==> src/rtl/multicycle_controller_if.sv <==
// Control bundle between the multicycle controller (master) and the RV32I datapath (slave).
interface multicycle_controller_if #(
    parameter int STATE_W = 4
);
    logic [6:0]         op;
    logic               zero;
    logic               mem_ready;
    logic               PCWrite;
    logic               AdrSrc;
    logic               MemWrite;
    logic               IRWrite;
    logic               RegWrite;
    logic [1:0]         ResultSrc;
    logic [1:0]         ALUSrcA;
    logic [1:0]         ALUSrcB;
    logic [1:0]         ALUOp;
    logic [1:0]         ImmSrc;
    logic               Illegal;
    logic [STATE_W-1:0] state;

    modport master (
        input  op, zero, mem_ready,
        output PCWrite, AdrSrc, MemWrite, IRWrite, RegWrite, ResultSrc,
               ALUSrcA, ALUSrcB, ALUOp, ImmSrc, Illegal, state
    );
    modport slave (
        output op, zero, mem_ready,
        input  PCWrite, AdrSrc, MemWrite, IRWrite, RegWrite, ResultSrc,
               ALUSrcA, ALUSrcB, ALUOp, ImmSrc, Illegal, state
    );
endinterface

==> src/rtl/multicycle_controller.sv <==
// Moore FSM sequencing a shared-ALU/shared-memory RV32I datapath (lw, sw, R, I, beq, jal).
// Optional MEM_WAIT_EN: FETCH, MEMREAD and MEMWRITE stall until mem_ready.
module multicycle_controller #(
    parameter int STATE_W = 4
) (
    input  logic                    clk,
    input  logic                    rst,
    multicycle_controller_if.master bus
);
    localparam logic [6:0] OP_LW  = 7'b0000011;
    localparam logic [6:0] OP_SW  = 7'b0100011;
    localparam logic [6:0] OP_R   = 7'b0110011;
    localparam logic [6:0] OP_I   = 7'b0010011;
    localparam logic [6:0] OP_BEQ = 7'b1100011;
    localparam logic [6:0] OP_JAL = 7'b1101111;

    typedef enum logic [STATE_W-1:0] {
        FETCH    = STATE_W'(0),
        DECODE   = STATE_W'(1),
        MEMADR   = STATE_W'(2),
        MEMREAD  = STATE_W'(3),
        MEMWB    = STATE_W'(4),
        MEMWRITE = STATE_W'(5),
        EXECR    = STATE_W'(6),
        ALUWB    = STATE_W'(7),
        EXECI    = STATE_W'(8),
        JAL      = STATE_W'(9),
        BEQ      = STATE_W'(10)
    } state_e;

    state_e     state_q, state_d;
    logic       pc_update, branch, adr_src, mem_write, ir_write, reg_write, illegal;
    logic [1:0] res_src, alu_a, alu_b, alu_op, imm_src;
    logic       mem_go;

`ifdef MEM_WAIT_EN
    assign mem_go = bus.mem_ready;
`else
    logic unused_mem_ready;
    assign unused_mem_ready = bus.mem_ready;
    assign mem_go           = 1'b1;
`endif

    always_ff @(posedge clk or posedge rst) begin
        if (rst) state_q <= FETCH;
        else     state_q <= state_d;
    end

    always_comb begin
        state_d   = state_q;
        pc_update = 1'b0;
        branch    = 1'b0;
        adr_src   = 1'b0;
        mem_write = 1'b0;
        ir_write  = 1'b0;
        reg_write = 1'b0;
        illegal   = 1'b0;
        res_src   = 2'b00;
        alu_a     = 2'b00;
        alu_b     = 2'b00;
        alu_op    = 2'b00;
        case (state_q)
            FETCH: begin
                res_src = 2'b10;
                alu_b   = 2'b10;
                if (mem_go) begin
                    ir_write  = 1'b1;
                    pc_update = 1'b1;
                    state_d   = DECODE;
                end
            end
            DECODE: begin
                // Branch target is precomputed here into ALUOut for BEQ
                alu_a = 2'b01;
                alu_b = 2'b01;
                case (bus.op)
                    OP_LW, OP_SW: state_d = MEMADR;
                    OP_R:         state_d = EXECR;
                    OP_I:         state_d = EXECI;
                    OP_BEQ:       state_d = BEQ;
                    OP_JAL:       state_d = JAL;
                    default: begin
                        illegal = 1'b1;
                        state_d = FETCH;
                    end
                endcase
            end
            MEMADR: begin
                alu_a   = 2'b10;
                alu_b   = 2'b01;
                state_d = (bus.op == OP_SW) ? MEMWRITE : MEMREAD;
            end
            MEMREAD: begin
                adr_src = 1'b1;
                if (mem_go) state_d = MEMWB;
            end
            MEMWB: begin
                res_src   = 2'b01;
                reg_write = 1'b1;
                state_d   = FETCH;
            end
            MEMWRITE: begin
                adr_src   = 1'b1;
                mem_write = 1'b1;
                if (mem_go) state_d = FETCH;
            end
            EXECR: begin
                alu_a   = 2'b10;
                alu_op  = 2'b10;
                state_d = ALUWB;
            end
            EXECI: begin
                alu_a   = 2'b10;
                alu_b   = 2'b01;
                alu_op  = 2'b10;
                state_d = ALUWB;
            end
            JAL: begin
                alu_a     = 2'b01;
                alu_b     = 2'b10;
                pc_update = 1'b1;
                state_d   = ALUWB;
            end
            ALUWB: begin
                reg_write = 1'b1;
                state_d   = FETCH;
            end
            BEQ: begin
                alu_a   = 2'b10;
                alu_op  = 2'b01;
                branch  = 1'b1;
                state_d = FETCH;
            end
            default: state_d = FETCH;
        endcase
    end

    always_comb begin
        case (bus.op)
            OP_SW:   imm_src = 2'b01;
            OP_BEQ:  imm_src = 2'b10;
            OP_JAL:  imm_src = 2'b11;
            default: imm_src = 2'b00;
        endcase
    end

    // Mux selects already show FETCH values during reset; only the enables need gating
    assign bus.PCWrite   = ~rst & (pc_update | (branch & bus.zero));
    assign bus.MemWrite  = ~rst & mem_write;
    assign bus.IRWrite   = ~rst & ir_write;
    assign bus.RegWrite  = ~rst & reg_write;
    assign bus.Illegal   = ~rst & illegal;
    assign bus.AdrSrc    = adr_src;
    assign bus.ResultSrc = res_src;
    assign bus.ALUSrcA   = alu_a;
    assign bus.ALUSrcB   = alu_b;
    assign bus.ALUOp     = alu_op;
    assign bus.ImmSrc    = imm_src;
    assign bus.state     = state_q;
endmodule

==> src/flat_wrapper.sv <==
// flat-port wrapper written by rule: the top's interface ports become plain ports
module multicycle_controller_flat 
#(
    parameter int STATE_W = 4
)
  (clk, rst, bus_op, bus_zero, bus_mem_ready, bus_PCWrite, bus_AdrSrc, bus_MemWrite, bus_IRWrite, bus_RegWrite, bus_ResultSrc, bus_ALUSrcA, bus_ALUSrcB, bus_ALUOp, bus_ImmSrc, bus_Illegal, bus_state);
  multicycle_controller_if #(.STATE_W(STATE_W)) bus_i ();
  input  logic clk;
  input  logic rst;
  input wire logic [$bits(bus_i.op)-1:0] bus_op;
  input wire logic [$bits(bus_i.zero)-1:0] bus_zero;
  input wire logic [$bits(bus_i.mem_ready)-1:0] bus_mem_ready;
  output wire logic [$bits(bus_i.PCWrite)-1:0] bus_PCWrite;
  output wire logic [$bits(bus_i.AdrSrc)-1:0] bus_AdrSrc;
  output wire logic [$bits(bus_i.MemWrite)-1:0] bus_MemWrite;
  output wire logic [$bits(bus_i.IRWrite)-1:0] bus_IRWrite;
  output wire logic [$bits(bus_i.RegWrite)-1:0] bus_RegWrite;
  output wire logic [$bits(bus_i.ResultSrc)-1:0] bus_ResultSrc;
  output wire logic [$bits(bus_i.ALUSrcA)-1:0] bus_ALUSrcA;
  output wire logic [$bits(bus_i.ALUSrcB)-1:0] bus_ALUSrcB;
  output wire logic [$bits(bus_i.ALUOp)-1:0] bus_ALUOp;
  output wire logic [$bits(bus_i.ImmSrc)-1:0] bus_ImmSrc;
  output wire logic [$bits(bus_i.Illegal)-1:0] bus_Illegal;
  output wire logic [$bits(bus_i.state)-1:0] bus_state;
  assign bus_i.op = bus_op;
  assign bus_i.zero = bus_zero;
  assign bus_i.mem_ready = bus_mem_ready;
  assign bus_PCWrite = bus_i.PCWrite;
  assign bus_AdrSrc = bus_i.AdrSrc;
  assign bus_MemWrite = bus_i.MemWrite;
  assign bus_IRWrite = bus_i.IRWrite;
  assign bus_RegWrite = bus_i.RegWrite;
  assign bus_ResultSrc = bus_i.ResultSrc;
  assign bus_ALUSrcA = bus_i.ALUSrcA;
  assign bus_ALUSrcB = bus_i.ALUSrcB;
  assign bus_ALUOp = bus_i.ALUOp;
  assign bus_ImmSrc = bus_i.ImmSrc;
  assign bus_Illegal = bus_i.Illegal;
  assign bus_state = bus_i.state;
  multicycle_controller #(.STATE_W(STATE_W)) u_core (.clk(clk), .rst(rst), .bus(bus_i));
endmodule
==> config.mk <==
export PLATFORM = asap7
export DESIGN_NAME = multicycle_controller_flat
export DESIGN_NICKNAME = d
export VERILOG_FILES = /design/src/rtl/multicycle_controller_if.sv /design/src/rtl/multicycle_controller.sv /design/src/flat_wrapper.sv
export SDC_FILE = /design/constraint.sdc
export NUM_CORES = 1
export LEC_CHECK = 0
export BUFFER_PORTS_ARGS = -buffer_cell BUFx2_ASAP7_75t_R
export CAP_MARGIN = 20
export CORE_UTILIZATION = 45
export CORNER = TC
export CTS_CLUSTER_SIZE = 30
export DETAILED_ROUTE_END_ITERATION = 10
export GPL_TIMING_DRIVEN = 0
export MAX_ROUTING_LAYER = M5
export PLACE_DENSITY_LB_ADDON = 0.15
export SLEW_MARGIN = 40
export SYNTH_ARGS = -nofsm -noshare
export SYNTH_HDL_FRONTEND = slang
export SYNTH_SLANG_ARGS = --single-unit
==> constraint.sdc <==
# times in ps, capacitances in fF
create_clock -name clk -period 268 [get_ports clk]
set_input_delay 53.6 -clock clk [delete_from_list [all_inputs] [get_ports clk]]
set_output_delay 53.6 -clock clk [all_outputs]
set_load 1 [all_outputs]
# After elaboration in Yosys (flattened, before gate mapping)
# Cells that the tools add are included.
word_totals:
  ff_bits: 4
classes:
  eq_ne: 16
  muxes: 16
  n_bitwise: 8
  reduce_logical: 11
op_table:
  columns: ["operator", "n"]
  rows:
  - ["one-hot mux 4 bit (5 select lines)", 2]
  - ["equality test 4 x 3 -> 1 bit, second input constant", 4]
  - ["one-hot mux 2 bit (2 select lines)", 4]
  - ["equality test 7 x 6 -> 1 bit, second input constant", 2]
  - ["equality test 7 bit, second input constant", 2]
  - ["equality test 4 bit, second input constant", 3]
  - ["OR reduction 2 bit", 6]
  - ["equality test 4 x 2 -> 1 bit, second input constant", 2]
  - ["two-way mux 1 bit", 8]
  - ["equality test 7 x 2 -> 1 bit, second input constant", 1]
  - ["equality test 7 x 5 -> 1 bit, second input constant", 1]
  - ["AND 1 bit", 6]
  - ["one-hot mux 2 bit (3 select lines)", 1]
  - ["OR reduction 3 bit", 2]
  - ["OR reduction 6 bit", 1]
  - ["equality test 4 x 1 -> 1 bit, second input constant", 1]
  - ["logical NOT 4 bit", 1]
  - ["OR reduction 4 bit", 1]
  - ["two-way mux 3 bit", 1]
  - ["inverter 1 bit", 1]
  - ["bitwise OR 1 bit", 1]

# Depth between registers and ports, before layout
# Gate-level depths: netlist of the first run.
depth:
  depth_word: 5
  mapped_depth: 5

# Worst setup path after synthesis of the first run
# No wires, ideal clock.
synth_path:
  path_kind: "reg2out"
  startpoint: "register u_core.state_q[3] (netlist: u_core.bus.state[3])"
  endpoint: "output port bus_ALUSrcB[0]"
  arrival_time_ps: 180.1
  required_ps: 214.4
  setup_slack_ps: 34.3
  stages_incl_launch_ff: 6
  n_path_buf: 1
  path_cell_list: "DFFASRHQNx1 -> BUFx3 -> INVx2 -> AND3x1 -> AO21x1 -> AND2x2"
synth_via:
  elab_chain_len: 3
  elab_cells_between_ends: 8
synth_lines:
  columns: ["item", "line_no", "source"]
  rows:
  - ["start, declared", "multicycle_controller.sv:31", "state_e state_q, state_d;"]
  - ["start signal, assigned", "multicycle_controller.sv:46", "else state_q <= state_d;"]
  - ["equality test 4 x 2 -> 1 bit (tied with other cells)", "multicycle_controller.sv:62", "case (state_q)"]
  - ["OR reduction 3 bit (no source line) or OR reduction 2 bit (tied branches)", null, null]
  - ["one-hot mux 2 bit (2 select lines) (*)", "multicycle_controller.sv:62", null]
  - ["end, declared", "flat_wrapper.sv:20", "output wire logic [$bits(bus_i.ALUSrcB)-1:0] bus_ALUSrcB;"]
# Mark *: on every way between the ends. The rest lies on a longest branch, timed or not.

# Worst setup path after layout of the first run
layout_path:
  startpoint: "register u_core.state_q[1] (netlist: u_core.bus.state[1])"
  endpoint: "output port bus_ALUSrcA[1]"
layout_via:
  elab_chain_len: 3
  elab_cells_between_ends: 9
layout_lines:
  columns: ["item", "line_no", "source"]
  rows:
  - ["equality test 4 bit (tied with other cells)", "multicycle_controller.sv:62", null]
  - ["OR reduction 4 bit (no source line) or OR reduction 2 bit (tied branches)", null, null]
  - ["one-hot mux 2 bit (2 select lines) (*)", "multicycle_controller.sv:62", null]
  - ["end, declared", "flat_wrapper.sv:19", "output wire logic [$bits(bus_i.ALUSrcA)-1:0] bus_ALUSrcA;"]
# Marks and branches as above.

==> impl_summary.md, run 1 <==
Synthesis
The xor-xnor portion of the synthesized cell area is under 10%. The dominant cell type by area after synthesis is DFFASRHQNx1_ASAP7_75t_R. The share of flip-flops with an asynchronous set or reset after synthesis is between 90% and 100%. Summing the areas of all compound-gate instances in the mapped netlist gives roughly 20% of the synthesized area. By area, the combinational part of the netlist is dominated by simple AND/OR/NAND/NOR gates.

The number of register bits inferred by synthesis is 4. The leading register cell type out of synthesis is DFFASRHQNx1_ASAP7_75t_R. Synthesis handed over a netlist of 70 instances. For this run, the number of Yosys warnings is 1.

The adder and majority cell fraction of the synthesized area is 1.68%. The average cell area after synthesis is 0.112 um^2. In the post-synthesis netlist, the biggest area contributors are DFFASRHQNx1_ASAP7_75t_R, AND2x2_ASAP7_75t_R, AND3x1_ASAP7_75t_R.

After Yosys synthesis, and, or, nand and nor cells account for 44.6% of the synthesized area. Ranked by instance count, the synthesized netlist is headed by AND2x2_ASAP7_75t_R, AND3x1_ASAP7_75t_R, NOR2x1_ASAP7_75t_R, INVx1_ASAP7_75t_R. The share of Yosys cell area claimed by the top area cell type is about a fifth. In this run the cell area of the synthesized design comes to 7.82 um^2. The sequential share of the synthesized area is 19.4%. The most instantiated library cell after synthesis is AND2x2_ASAP7_75t_R. The number of different library cells used by synthesis comes to 25.

CTS
The maximum number of buffers from clock root to sink is 2. The clock latency on the worst-skew pair is 34 ps. CTS built an H-tree with a depth of 1. The number of hold buffers added after CTS is 0. The clock-pin slew on the worst setup and hold paths is 10 ps.

The root buffer cell chosen for the clock tree is BUFx2_ASAP7_75t_R. The sink count of the clock tree is 4. The number of clock buffers added by TritonCTS is 3. The TritonCTS clock tree is done.

Drt
In the routed design, unresolved DRC markers number 0. The detailed-routing iteration count for the pre-antenna-repair pass is 2. The remaining number of nets flagged by the antenna check after routing is 0. Detailed routing placed a total of between 20 and 25 um of wire on M4.

The total wire length after detailed routing is 199 um. After detailed routing, the number of vias per cell comes to approximately 5.6. The count of vias placed by the detailed router is 806.

The final routed wire length divided by cell count is 1.37 um. Summed over all nets, wire length on M3 after detailed routing comes to about 95 um. The post-route M2 wirelength is approximately 70 um. The violation count after the first detailed-routing iteration is 16.

In this run the top signal layer used is M5.

Timing
Dividing the final minimum period by the clock period gives 107%. The count of final max-slew check failures is 0. Hold timing on the final database bottoms out at a slack of 34.7 ps. The slew at the pin with the worst max-slew slack is 51.8 ps.

The clock arrives with 1.52 ps of skew. Setup repair after global routing could not meet its margin everywhere. After layout, the worst setup slack is -19.4 ps. The number of hold violations in the final report was 0. Measured against its own limit, the worst slew margin works out to 83.8%. The final count of negative-setup-slack endpoints is 4. Timing would allow up to 3.48 GHz. Counting I/O delays and the setup requirement, the final critical path takes 287 ps.

Die
The die area is ~38 um^2. The die outline width is ~6.2 um. Measured along the y axis, the die boundary spans 6.17 um. The top-level I/O count is 31. The starting utilization of the core area is 47.0%.

The total number of placement rows is 15. The total area inside the core boundary comes to 16.6 um^2.

Outcome
The run finished, with violations left. The final reports fail on setup timing.

Setup path
The critical path launch point type is a flop. The kind of end point of the critical path is an output pin. Data on the critical path is required at its endpoint by 214 ps. The start-to-end type of the worst setup path is reg2out. The maximum net fanout on the critical path is 5. The signal arrival time at the worst endpoint is 234 ps.

Layout
The count of cells in the finished layout, fillers not included, comes to 145. The fraction of final layout cells sized beyond drive strength 1 is between 60 and 70%. Compared with the post-synthesis result, the final layout area differs by 58.8%. The flip-flop count of the largest register after layout is 4. The final cell utilization of the core is 74.6%.

0 antenna diodes ended up in the layout. After the last flow step, the layout net total stands at 128.

Run
The number of max-cap violations is 0.

Global route
The residual overflow from global routing is 0. In the global route stage, overall resource usage came out at between 8 and 9%. Entering global routing, the biggest net connects 9 pins.

The first global-routing pass estimated 320 um of wire. The via count of the first global-routing pass is 770.

Placement
At the end of routability-driven placement, the weighted congestion stood at 0.520. Including well taps, the total number of placed cells is 132. The sum of net half-perimeters after detailed placement is 150 um.

Buffers placed on the I/O ports in this run total 29.

Power
The reported leakage power is 13.1 nW. The worst IR drop on VDD is 5.44 mV. The total power per unit cell area is 14600 nW/um^2.

Worst hold path
The worst hold path belongs to the class in2async.
==> critical path, stage by stage (launching register included) <==
cell and delay, ps:
DFFASRHQNx1_ASAP7_75t_R 63, BUFx6f_ASAP7_75t_R 27, NAND2x2_ASAP7_75t_R 22, NOR2x1_ASAP7_75t_R 18, OR2x2_ASAP7_75t_R 26, OA21x2_ASAP7_75t_R 23, BUFx3_ASAP7_75t_R 17
==> placed cells by master (no fill, tap or decap), types with 2 or more instances in the layout <==
cell type                Yosys  routed
OA21x2_ASAP7_75t_R           4       4
BUFx3_ASAP7_75t_R            3      17
INVx1_ASAP7_75t_R            5       5
NOR2x1_ASAP7_75t_R           6       6
OA211x2_ASAP7_75t_R          3       3
DFFASRHQNx1_ASAP7_75t_R      4       4
BUFx6f_ASAP7_75t_R           2       5
AND3x1_ASAP7_75t_R           6       6
AND4x1_ASAP7_75t_R           4       4
OR3x1_ASAP7_75t_R            3       3
TIEHIx1_ASAP7_75t_R          1       4
NAND2x2_ASAP7_75t_R          2       3
BUFx2_ASAP7_75t_R            0      25
AO21x1_ASAP7_75t_R           4       4
AND2x2_ASAP7_75t_R           9       9
NOR2x2_ASAP7_75t_R           2       2
==> repair_timing <==
item,CTS,global route
endpoints found under the setup margin,7,9
setup buffers,7,2
gates cloned,1,0
pin swaps,7,2
resized for setup,14,3
==> metal layers <==
metal | vias to the layer above | global-route usage [%]
M6 | 0 | -
M2 | 408 | 14.4
M5 | 0 | 3.03
M3 | 59 | 13.6
M7 | - | -
M4 | 13 | 1.54
M1 | 326 | -
==> path summary, 6_finish.rpt <==
kind	end	slack, ps	cells past startpoint	start
min in group clk	u_core.bus.state[3]$_DFF_PP0_	62	3	bus_op[4]
worst min register to register	u_core.bus.state[3]$_DFF_PP0_	108	3	u_core.bus.state[2]$_DFF_PP0_
worst max-delay path	bus_ALUSrcA[1]	-19	6	u_core.bus.state[1]$_DFF_PP0_
worst max register to register	u_core.bus.state[2]$_DFF_PP0_	38	6	u_core.bus.state[0]$_DFF_PP0_
worst min-delay path	u_core.bus.state[0]$_DFF_PP0_	35	2	rst
max in group asynchronous	u_core.bus.state[3]$_DFF_PP0_	219	2	rst
==> through the flow <==
stage / instance area (um^2) / setup TNS, ps / setup WS, ps / total power, mW
after floorplan: 7.95 / 0 / 34.3 / 0.101
after global placement: 10.9 / 0 / 12.7 / 0.133
after detailed placement: 10.9 / 0 / 10.9 / 0.134
after CTS: 12.1 / -43.7 / -15.8 / 0.174
after global routing: 12.4 / -87.5 / -24.8 / 0.188
final: 12.4 / -55.7 / -19.4 / 0.181
==> area by class of cell <==
type,count,area (um^2)
plain buffers,5,0.671
repair buffers,39,3.15
flip-flops and latches,4,1.52
inverters,8,0.437
multi-input cells,52,5.37
fillers,101,4.21
tie cells,4,0.175
well taps,30,0.875
clock buffers,3,0.219
==> report_power, final <==
group	internal (mW)	total (mW)	leakage, nW	switching (mW)
sequential	0.0177	0.0204	0.605	0.00263
combinational	0.0796	0.142	12.3	0.0623
clock	0.0112	0.0183	0.205	0.00706
total	0.109	0.181	13.1	0.0720
==> logic make-up (layout without fill, tap and decap cells) <==
logic type | after synthesis | in the layout
and+or+nand+nor | 36 | 36
AOI/OAI and AO/OA | 14 | 14
buffers and inverters | 13 | 55
DFF | 4 | 4
adders and majority gates | 1 | 1
other | 1 | 4
xor gates and xnor gates | 1 | 1
Note: power is estimated with default switching activity, not from simulation.
==> run 2, diff against run 1 <==
==> constraint.sdc (replaced) <==
# times in ps, capacitances in fF
create_clock -name clk -period 268 [get_ports clk]
set_input_delay 53.6 -clock clk [delete_from_list [all_inputs] [get_ports clk]]
set_output_delay 53.6 -clock clk [all_outputs]
set_load 2 [all_outputs]
==> impl_summary.md, run 2 (synthesized netlist as in run 1, its figures left out) <==
Layout
The register with the most flip-flops in the layout has 4 of them. The post-layout net count is 129. The most common cell after layout, fill and taps aside is BUFx2_ASAP7_75t_R. The filler cells instantiated in the layout total 100. In the layout the commonest cells are BUFx2_ASAP7_75t_R, BUFx3_ASAP7_75t_R, AND2x2_ASAP7_75t_R.

The sequential cell area in the final layout is 1.52 um^2. The area added between synthesis and finish is 60.4%. The number of antenna cells inserted is 0. Cells with a size suffix above 1 make up about two thirds of the layout. The area occupied by multi-input gates is between 5 and 6 um^2.

Setup path
The cell depth of the worst flop-to-flop path is 7. STA classifies the critical path startpoint as a flop. The start-to-end type of the worst setup path is reg2out. The critical-path cell with the highest stage delay is DFFASRHQNx1_ASAP7_75t_R. In this design, the stage delay of the slowest critical-path cell is 63 ps.

The critical path goes through BUFx6f > NAND2x2 > NOR2x1 > OR2x2 > OA21x2 > BUFx3. At the worst endpoint, the required time is 214 ps. STA classifies the critical path endpoint as an output pin. STA puts the critical path data arrival time at 234 ps. The maximum net fanout on the critical path is 5.

Drt
Dividing the detail-routed via count by the number of cells gives 5.72. The final routed wire length divided by cell count is about 1.4 um. The count of nets left with antenna violations once routing finished came out at 0. The total M3 wirelength after detailed routing is 99 um. The final layout contains routed wiring with a total length of between 200 and 250 um.

The count of vias placed by the detailed router is roughly 840. The DRC violation count after routing is 0. The length of routed M4 wiring is 21 um. The first detailed-routing pass ran for 2 iterations.

The post-route M2 wirelength is ~71 um. The violation count after the first detailed-routing iteration is 13.

Timing
The number of hold violations in the final report is 0. Headroom to the max-slew limit came out at 83.1%. In the post-route analysis, the smallest setup slack over all paths is -19.6 ps. The count of final max-slew check failures is 0. The final count of negative-setup-slack endpoints is 6. The final worst clock skew is 1.49 ps. For this run, the top clock speed supported by timing is 3.48 GHz. The tightest hold path in the finished design has a slack of 35.2 ps. Setup repair after global routing could not meet its margin everywhere. The slew at the pin with the worst max-slew slack is 54.2 ps. Dividing the final minimum period by the clock period gives 107%. The final critical delay including setup and external delays is 288 ps.

Power
The design draws 192 uW. The reported leakage power is approximately 13 nW. The proportion of total power due to net switching is 42.2%. The internal portion of the total power is 111 uW. The power share of the clock group is 9.6%. The worst IR drop on VDD is 5.64 mV.

The portion of total power attributed to combinational logic is between 70 and 80%. For this design the ratio of total power to cell area is 15300 nW/um^2. The sequential share of power is 10.6%. In this run the power spent charging and discharging nets is 81.0 uW.

Global route
The residual overflow from global routing is 0. Entering global routing, the biggest net connects 9 pins. The global-route wire length before repair is 326 um. The via count of the first global-routing pass is 778. Global routing used 8.93% of the available tracks.

Die
The total area inside the core boundary comes to 16.6 um^2. In this run the vertical extent of the chip is slightly above 6 um. Measured along the x axis, the die boundary spans slightly above 6 um. The starting utilization of the core area is a little under half.

After floorplanning, the core was divided into 15 placement rows. The top-level I/O count is 31. The die covers 38.0 um^2.

Outcome
The flow ran to the end, but the final reports show violations. The final reports fail on setup timing.

Worst hold path
The min-delay analysis places its worst path in the category in2async.

CTS
The maximum number of buffers from clock root to sink is 2. TritonCTS created 3 clock buffers. For this design, the sink count on the clock tree is 4.

The depth of the CTS H-tree is 1. The TritonCTS clock tree is done. In this run the clock root is driven by a BUFx2_ASAP7_75t_R.

The later pin in the worst-skew pair is clocked with a latency of 35 ps. The number of hold buffers added after CTS is 0. Clock-pin slew was measured on the worst setup and hold paths at between 9 and 10 ps.

Placement
The congestion estimate from routability-driven global placement came to 0.520. The sum of net half-perimeters after detailed placement is 150 um. The quantity of I/O buffers inserted on ports is 29.

Run
Across the run, the number of max-cap violations was 0.
[run 2: cell types whose count changed in the layout (fill, tap and decap cells not counted), sizes merged]
cell	previous run	this run
BUF	47	48
[run 2: path summary, 6_finish.rpt]
path	startpoint	to	slack (ps)
worst max-delay path	u_core.bus.state[1]$_DFF_PP0_	bus_ALUSrcA[1]	-20
worst min-delay path	rst	u_core.bus.state[0]$_DFF_PP0_	35
worst max register to register	u_core.bus.state[0]$_DFF_PP0_	u_core.bus.state[2]$_DFF_PP0_	22
min in group clk	bus_op[4]	u_core.bus.state[3]$_DFF_PP0_	61
worst min register to register	u_core.bus.state[2]$_DFF_PP0_	u_core.bus.state[3]$_DFF_PP0_	108
max in group asynchronous	rst	u_core.bus.state[3]$_DFF_PP0_	218
[run 2: metal layers]
metal / global-route usage, % / share of wire (%)
M7: - / 0
M6: - / 0
M2: 14.4 / 35
M3: 14.3 / 49
M5: 3.03 / 5.4
M4: 1.54 / 10
[run 2: power by group through the flow]
stage               combinational (mW)  sequential, mW  clock (mW)
floorplan                       0.0896          0.0203           0
global placement                 0.121          0.0205           0
detailed placement               0.122          0.0206           0
CTS                              0.148          0.0203      0.0184
global route                     0.159          0.0208      0.0196
finish                           0.153          0.0203      0.0184
[run 2: cell type report]
class	instances	area share, %
Buffer	5	5.35
Tie cell	4	1.40
Clock buffer	3	1.74
Timing Repair Buffer	40	25.7
Tap cell	30	6.98
Multi-Input combinational cell	52	43.3
Sequential cell	4	12.1
Inverter	8	3.49
[run 2: worst max-delay path, delay by kind of cell (launching register included)]
| kind | cells | cell delay [ps] |
|---|---|---|
| flip-flops | 1 | 63 |
| buffers and inverters | 2 | 47 |
| AND/OR/NAND/NOR | 3 | 65 |
| AO/OA/AOI/OAI | 1 | 23 |
[run 2: timing repair]
action,4_1_cts,5_1_grt
gates cloned,1,0
setup buffers,8,2
gates resized for setup,15,2
setup endpoints to repair,7,9
pin swaps,7,3
[run 2: metrics by stage]
step                cell area, um^2  utilization, %  TNS, ps  cells  setup WS (ps)
floorplan                      7.95               -        0     73           26.0
global placement               10.9            65.8        0    132           10.4
detailed placement             10.9            65.8        0    132           8.73
CTS                            12.2            73.7    -51.3    144          -17.4
global route                   12.5            75.4     -110    146          -25.5
finish                         12.5            75.4    -58.2    146          -19.6
==> run 3, diff against run 2 <==
--- a/config.mk
+++ b/config.mk
@@ -5,7 +5,7 @@
 export SDC_FILE = /design/constraint.sdc
 export NUM_CORES = 1
 export LEC_CHECK = 0
-export BUFFER_PORTS_ARGS = -buffer_cell BUFx2_ASAP7_75t_R
+export BUFFER_PORTS_ARGS = -buffer_cell BUFx3_ASAP7_75t_R
 export CAP_MARGIN = 20
 export CORE_UTILIZATION = 45
 export CORNER = TC
==> impl_summary.md, run 3 (synthesized netlist as in run 1, its figures left out) <==
Setup path
Traced cell by cell, the critical path runs through BUFx6f > NAND2x2 > NOR2x2 > AO21x2 > OA21x2 > BUFx3. Along the worst path, the maximum fanout reaches 5. The critical-path cell with the highest stage delay is DFFASRHQNx1_ASAP7_75t_R. The start-to-end type of the worst setup path is reg2out. The worst path required time is around 210 ps. Data arrives at the worst endpoint at 237 ps. Counting cells, the worst reg-to-reg path comes to 6. The destination of the worst register-to-register timing path is u_core.bus.state[2]$_DFF_PP0_.

The end of the critical path is bus_PCWrite. The kind of end point of the critical path is an output pin. The critical path launch point type is a flop. In this run the worst setup path begins at u_core.bus.state[1]$_DFF_PP0_.

The largest single stage delay on the critical path is 63 ps. In this run the critical register-to-register path is launched from u_core.bus.state[0]$_DFF_PP0_. Setup slack on the worst reg-to-reg path comes out at roughly 38 ps.

Global route
The maximum number of pins on one net before global-route repair is 11. The via count of the first global-routing pass came to 825. The residual overflow from global routing is 0.

For this run, the total global-route usage over all layers was measured as 9.28%. The first global-routing pass estimated 327 um of wire.

Die
The area of the placeable core is 16.6 um^2. The total number of placement rows is 15. The top-level I/O count is 31. The die is 6.17 um wide. The die covers 38.0 um^2. Once the floorplan was initialized, standard cells occupied 47.0% of the core. The vertical die dimension is 6.17 um.

Timing
The slew at the pin with the worst max-slew slack is 52.2 ps. Setup repair after global routing could not meet its margin everywhere. The worst path uses 108% of the clock period. The final count of negative-setup-slack endpoints is 7. The smallest clock period supported by the final layout is computed as about 290 ps. The final worst clock skew is ~1.8 ps. The headroom to the max-slew limit is 83.7%. The count of final max-slew check failures is 0. Setup slack on the critical path of the routed design comes to -22.5 ps.

The maximum operating frequency is 3.44 GHz. The number of hold violations in the final report is 0. The final-layout setup total negative slack is -112 ps.

CTS
For this design, the sink count on the clock tree is 4. The total clock buffers created by CTS is 3. The TritonCTS clock tree is done. The depth of the CTS H-tree is 1. The tree is rooted in a BUFx2_ASAP7_75t_R.

The number of hold buffers added after CTS was 0. Counting along the longest clock path gives a buffer depth of 2. After clock tree synthesis, the clock-pin slew on the worst setup and hold paths is 11 ps. The clock reaches the later pin of the worst-skew pair after 35 ps.

Power
The reported leakage power is between 10 and 15 nW. The overall power after layout is 199 uW. The worst IR drop on VDD is about 5.2 mV.

In this run the power density over the cells is 15500 nW/um^2.

Drt
For this run, design rule violations remaining after detail routing come to 0. For this run, the detailed router's first-pass iteration total came to 2. The remaining number of nets flagged by the antenna check after routing is 0. Dividing the detail-routed via count by the number of cells gives 5.68.

The final layout contains routed wiring with a total length of 210 um. The count of vias placed by the detailed router is approximately 840. In this run, the number of DRC markers left after iteration 0 of detailed routing was 13. After detailed routing, the average wire length per cell comes to between 1 and 1.5 um.

Outcome
The final reports fail on setup timing. The run finished, with violations left.

Layout
The number of antenna cells inserted is 0. The fill cell instance count of the final layout is 93. From synthesis to final layout, the design area changed by 64.0%. Leaving out fill and tap cells, the most frequent cell in the layout is BUFx3_ASAP7_75t_R. The fraction of final layout cells sized beyond drive strength 1 is 65.8%. The area occupied by multi-input gates is 5.31 um^2.

Summing all flip-flop and latch instances after layout gives 1.52 um^2. The register with the most flip-flops in the layout has 4 of them. The post-layout net count is 130.

The top cell types in the final layout, fill and taps aside, are BUFx3_ASAP7_75t_R, AND2x2_ASAP7_75t_R, NOR2x1_ASAP7_75t_R, AND3x1_ASAP7_75t_R.

Worst hold path
The path type of the worst min-delay path is in2async.

Placement
The quantity of I/O buffers inserted on ports is 29. The congestion estimate from routability-driven global placement came to 0.520. Detailed placement ended at an HPWL of 157 um.

Run
The number of max-cap violations is 0.
-- run 3: cell types whose count changed in the layout (fill, tap and decap cells not counted) --
cell,previous run,this run
BUFx2_ASAP7_75t_R,26,4
INVx2_ASAP7_75t_R,1,2
NAND2x2_ASAP7_75t_R,3,2
INVx3_ASAP7_75t_R,1,0
NAND2x1_ASAP7_75t_R,0,1
NOR2x2_ASAP7_75t_R,3,2
NOR2x1_ASAP7_75t_R,5,6
BUFx3_ASAP7_75t_R,17,40
-- run 3: final cells by class --
type	instances	area share (%)
Sequential cell	4	11.8
Buffer	5	4.78
Tap cell	30	6.83
Clock buffer	3	1.71
Timing Repair Buffer	41	28.8
Multi-Input combinational cell	52	41.4
Tie cell	4	1.37
Inverter	8	3.30
-- run 3: worst max-delay path, delay by kind of cell, from the launching register on --
family                 cells  cell delay [ps]
AND/OR/NAND/NOR            2               39
buffers and inverters      2               46
AO/OA/AOI/OAI              2               52
flip-flops                 1               63
-- run 3: power breakdown --
part	internal (mW)	leakage, nW	total, mW	switching, mW
clock network	0.0113	0.205	0.0188	0.00757
logic	0.0885	13.5	0.160	0.0712
registers	0.0177	0.605	0.0205	0.00274
-- run 3: per-layer routing --
layer / vias up / wire length [um] / GRT usage, %
M7: - / 0 / -
M6: 0 / 0 / -
M5: 0 / 11 / 3.52
M4: 13 / 27 / 2.36
M3: 74 / 109 / 16.2
M2: 418 / 63 / 12.3
M1: 330 / - / -
-- run 3: stage by stage --
stage / utilization (%) / hold WS, ps / instance area [um^2] / setup slack (ps) / std cells
after global placement: 68.3 / 66.9 / 11.4 / 12.0 / 132
after global routing: 77.1 / 31.6 / 12.8 / -28.4 / 147
after detailed placement: 68.3 / 67.1 / 11.4 / 10.8 / 132
after floorplan: - / 45.1 / 7.95 / 26.0 / 73
after CTS: 74.2 / 30.6 / 12.3 / -19.3 / 142
final: 77.1 / 30.9 / 12.8 / -22.5 / 147
-- run 3: worst min-delay path by stage --
stage	from	end	cells past startpoint
2_1_floorplan	rst	u_core.bus.state[0]$_DFF_PP0_	1
3_3_place_gp	rst	u_core.bus.state[2]$_DFF_PP0_	2
3_5_place_dp	rst	u_core.bus.state[1]$_DFF_PP0_	2
4_1_cts	rst	u_core.bus.state[0]$_DFF_PP0_	2
5_1_grt	rst	u_core.bus.state[0]$_DFF_PP0_	2
6_report	rst	u_core.bus.state[0]$_DFF_PP0_	2
-- run 3: timing repair --
| action | in CTS | in global routing |
|---|---|---|
| cloned | 0 | 1 |
| setup endpoints to repair | 7 | 9 |
| setup buffers | 7 | 4 |
| resized for setup | 4 | 1 |
| pin swaps | 3 | 0 |
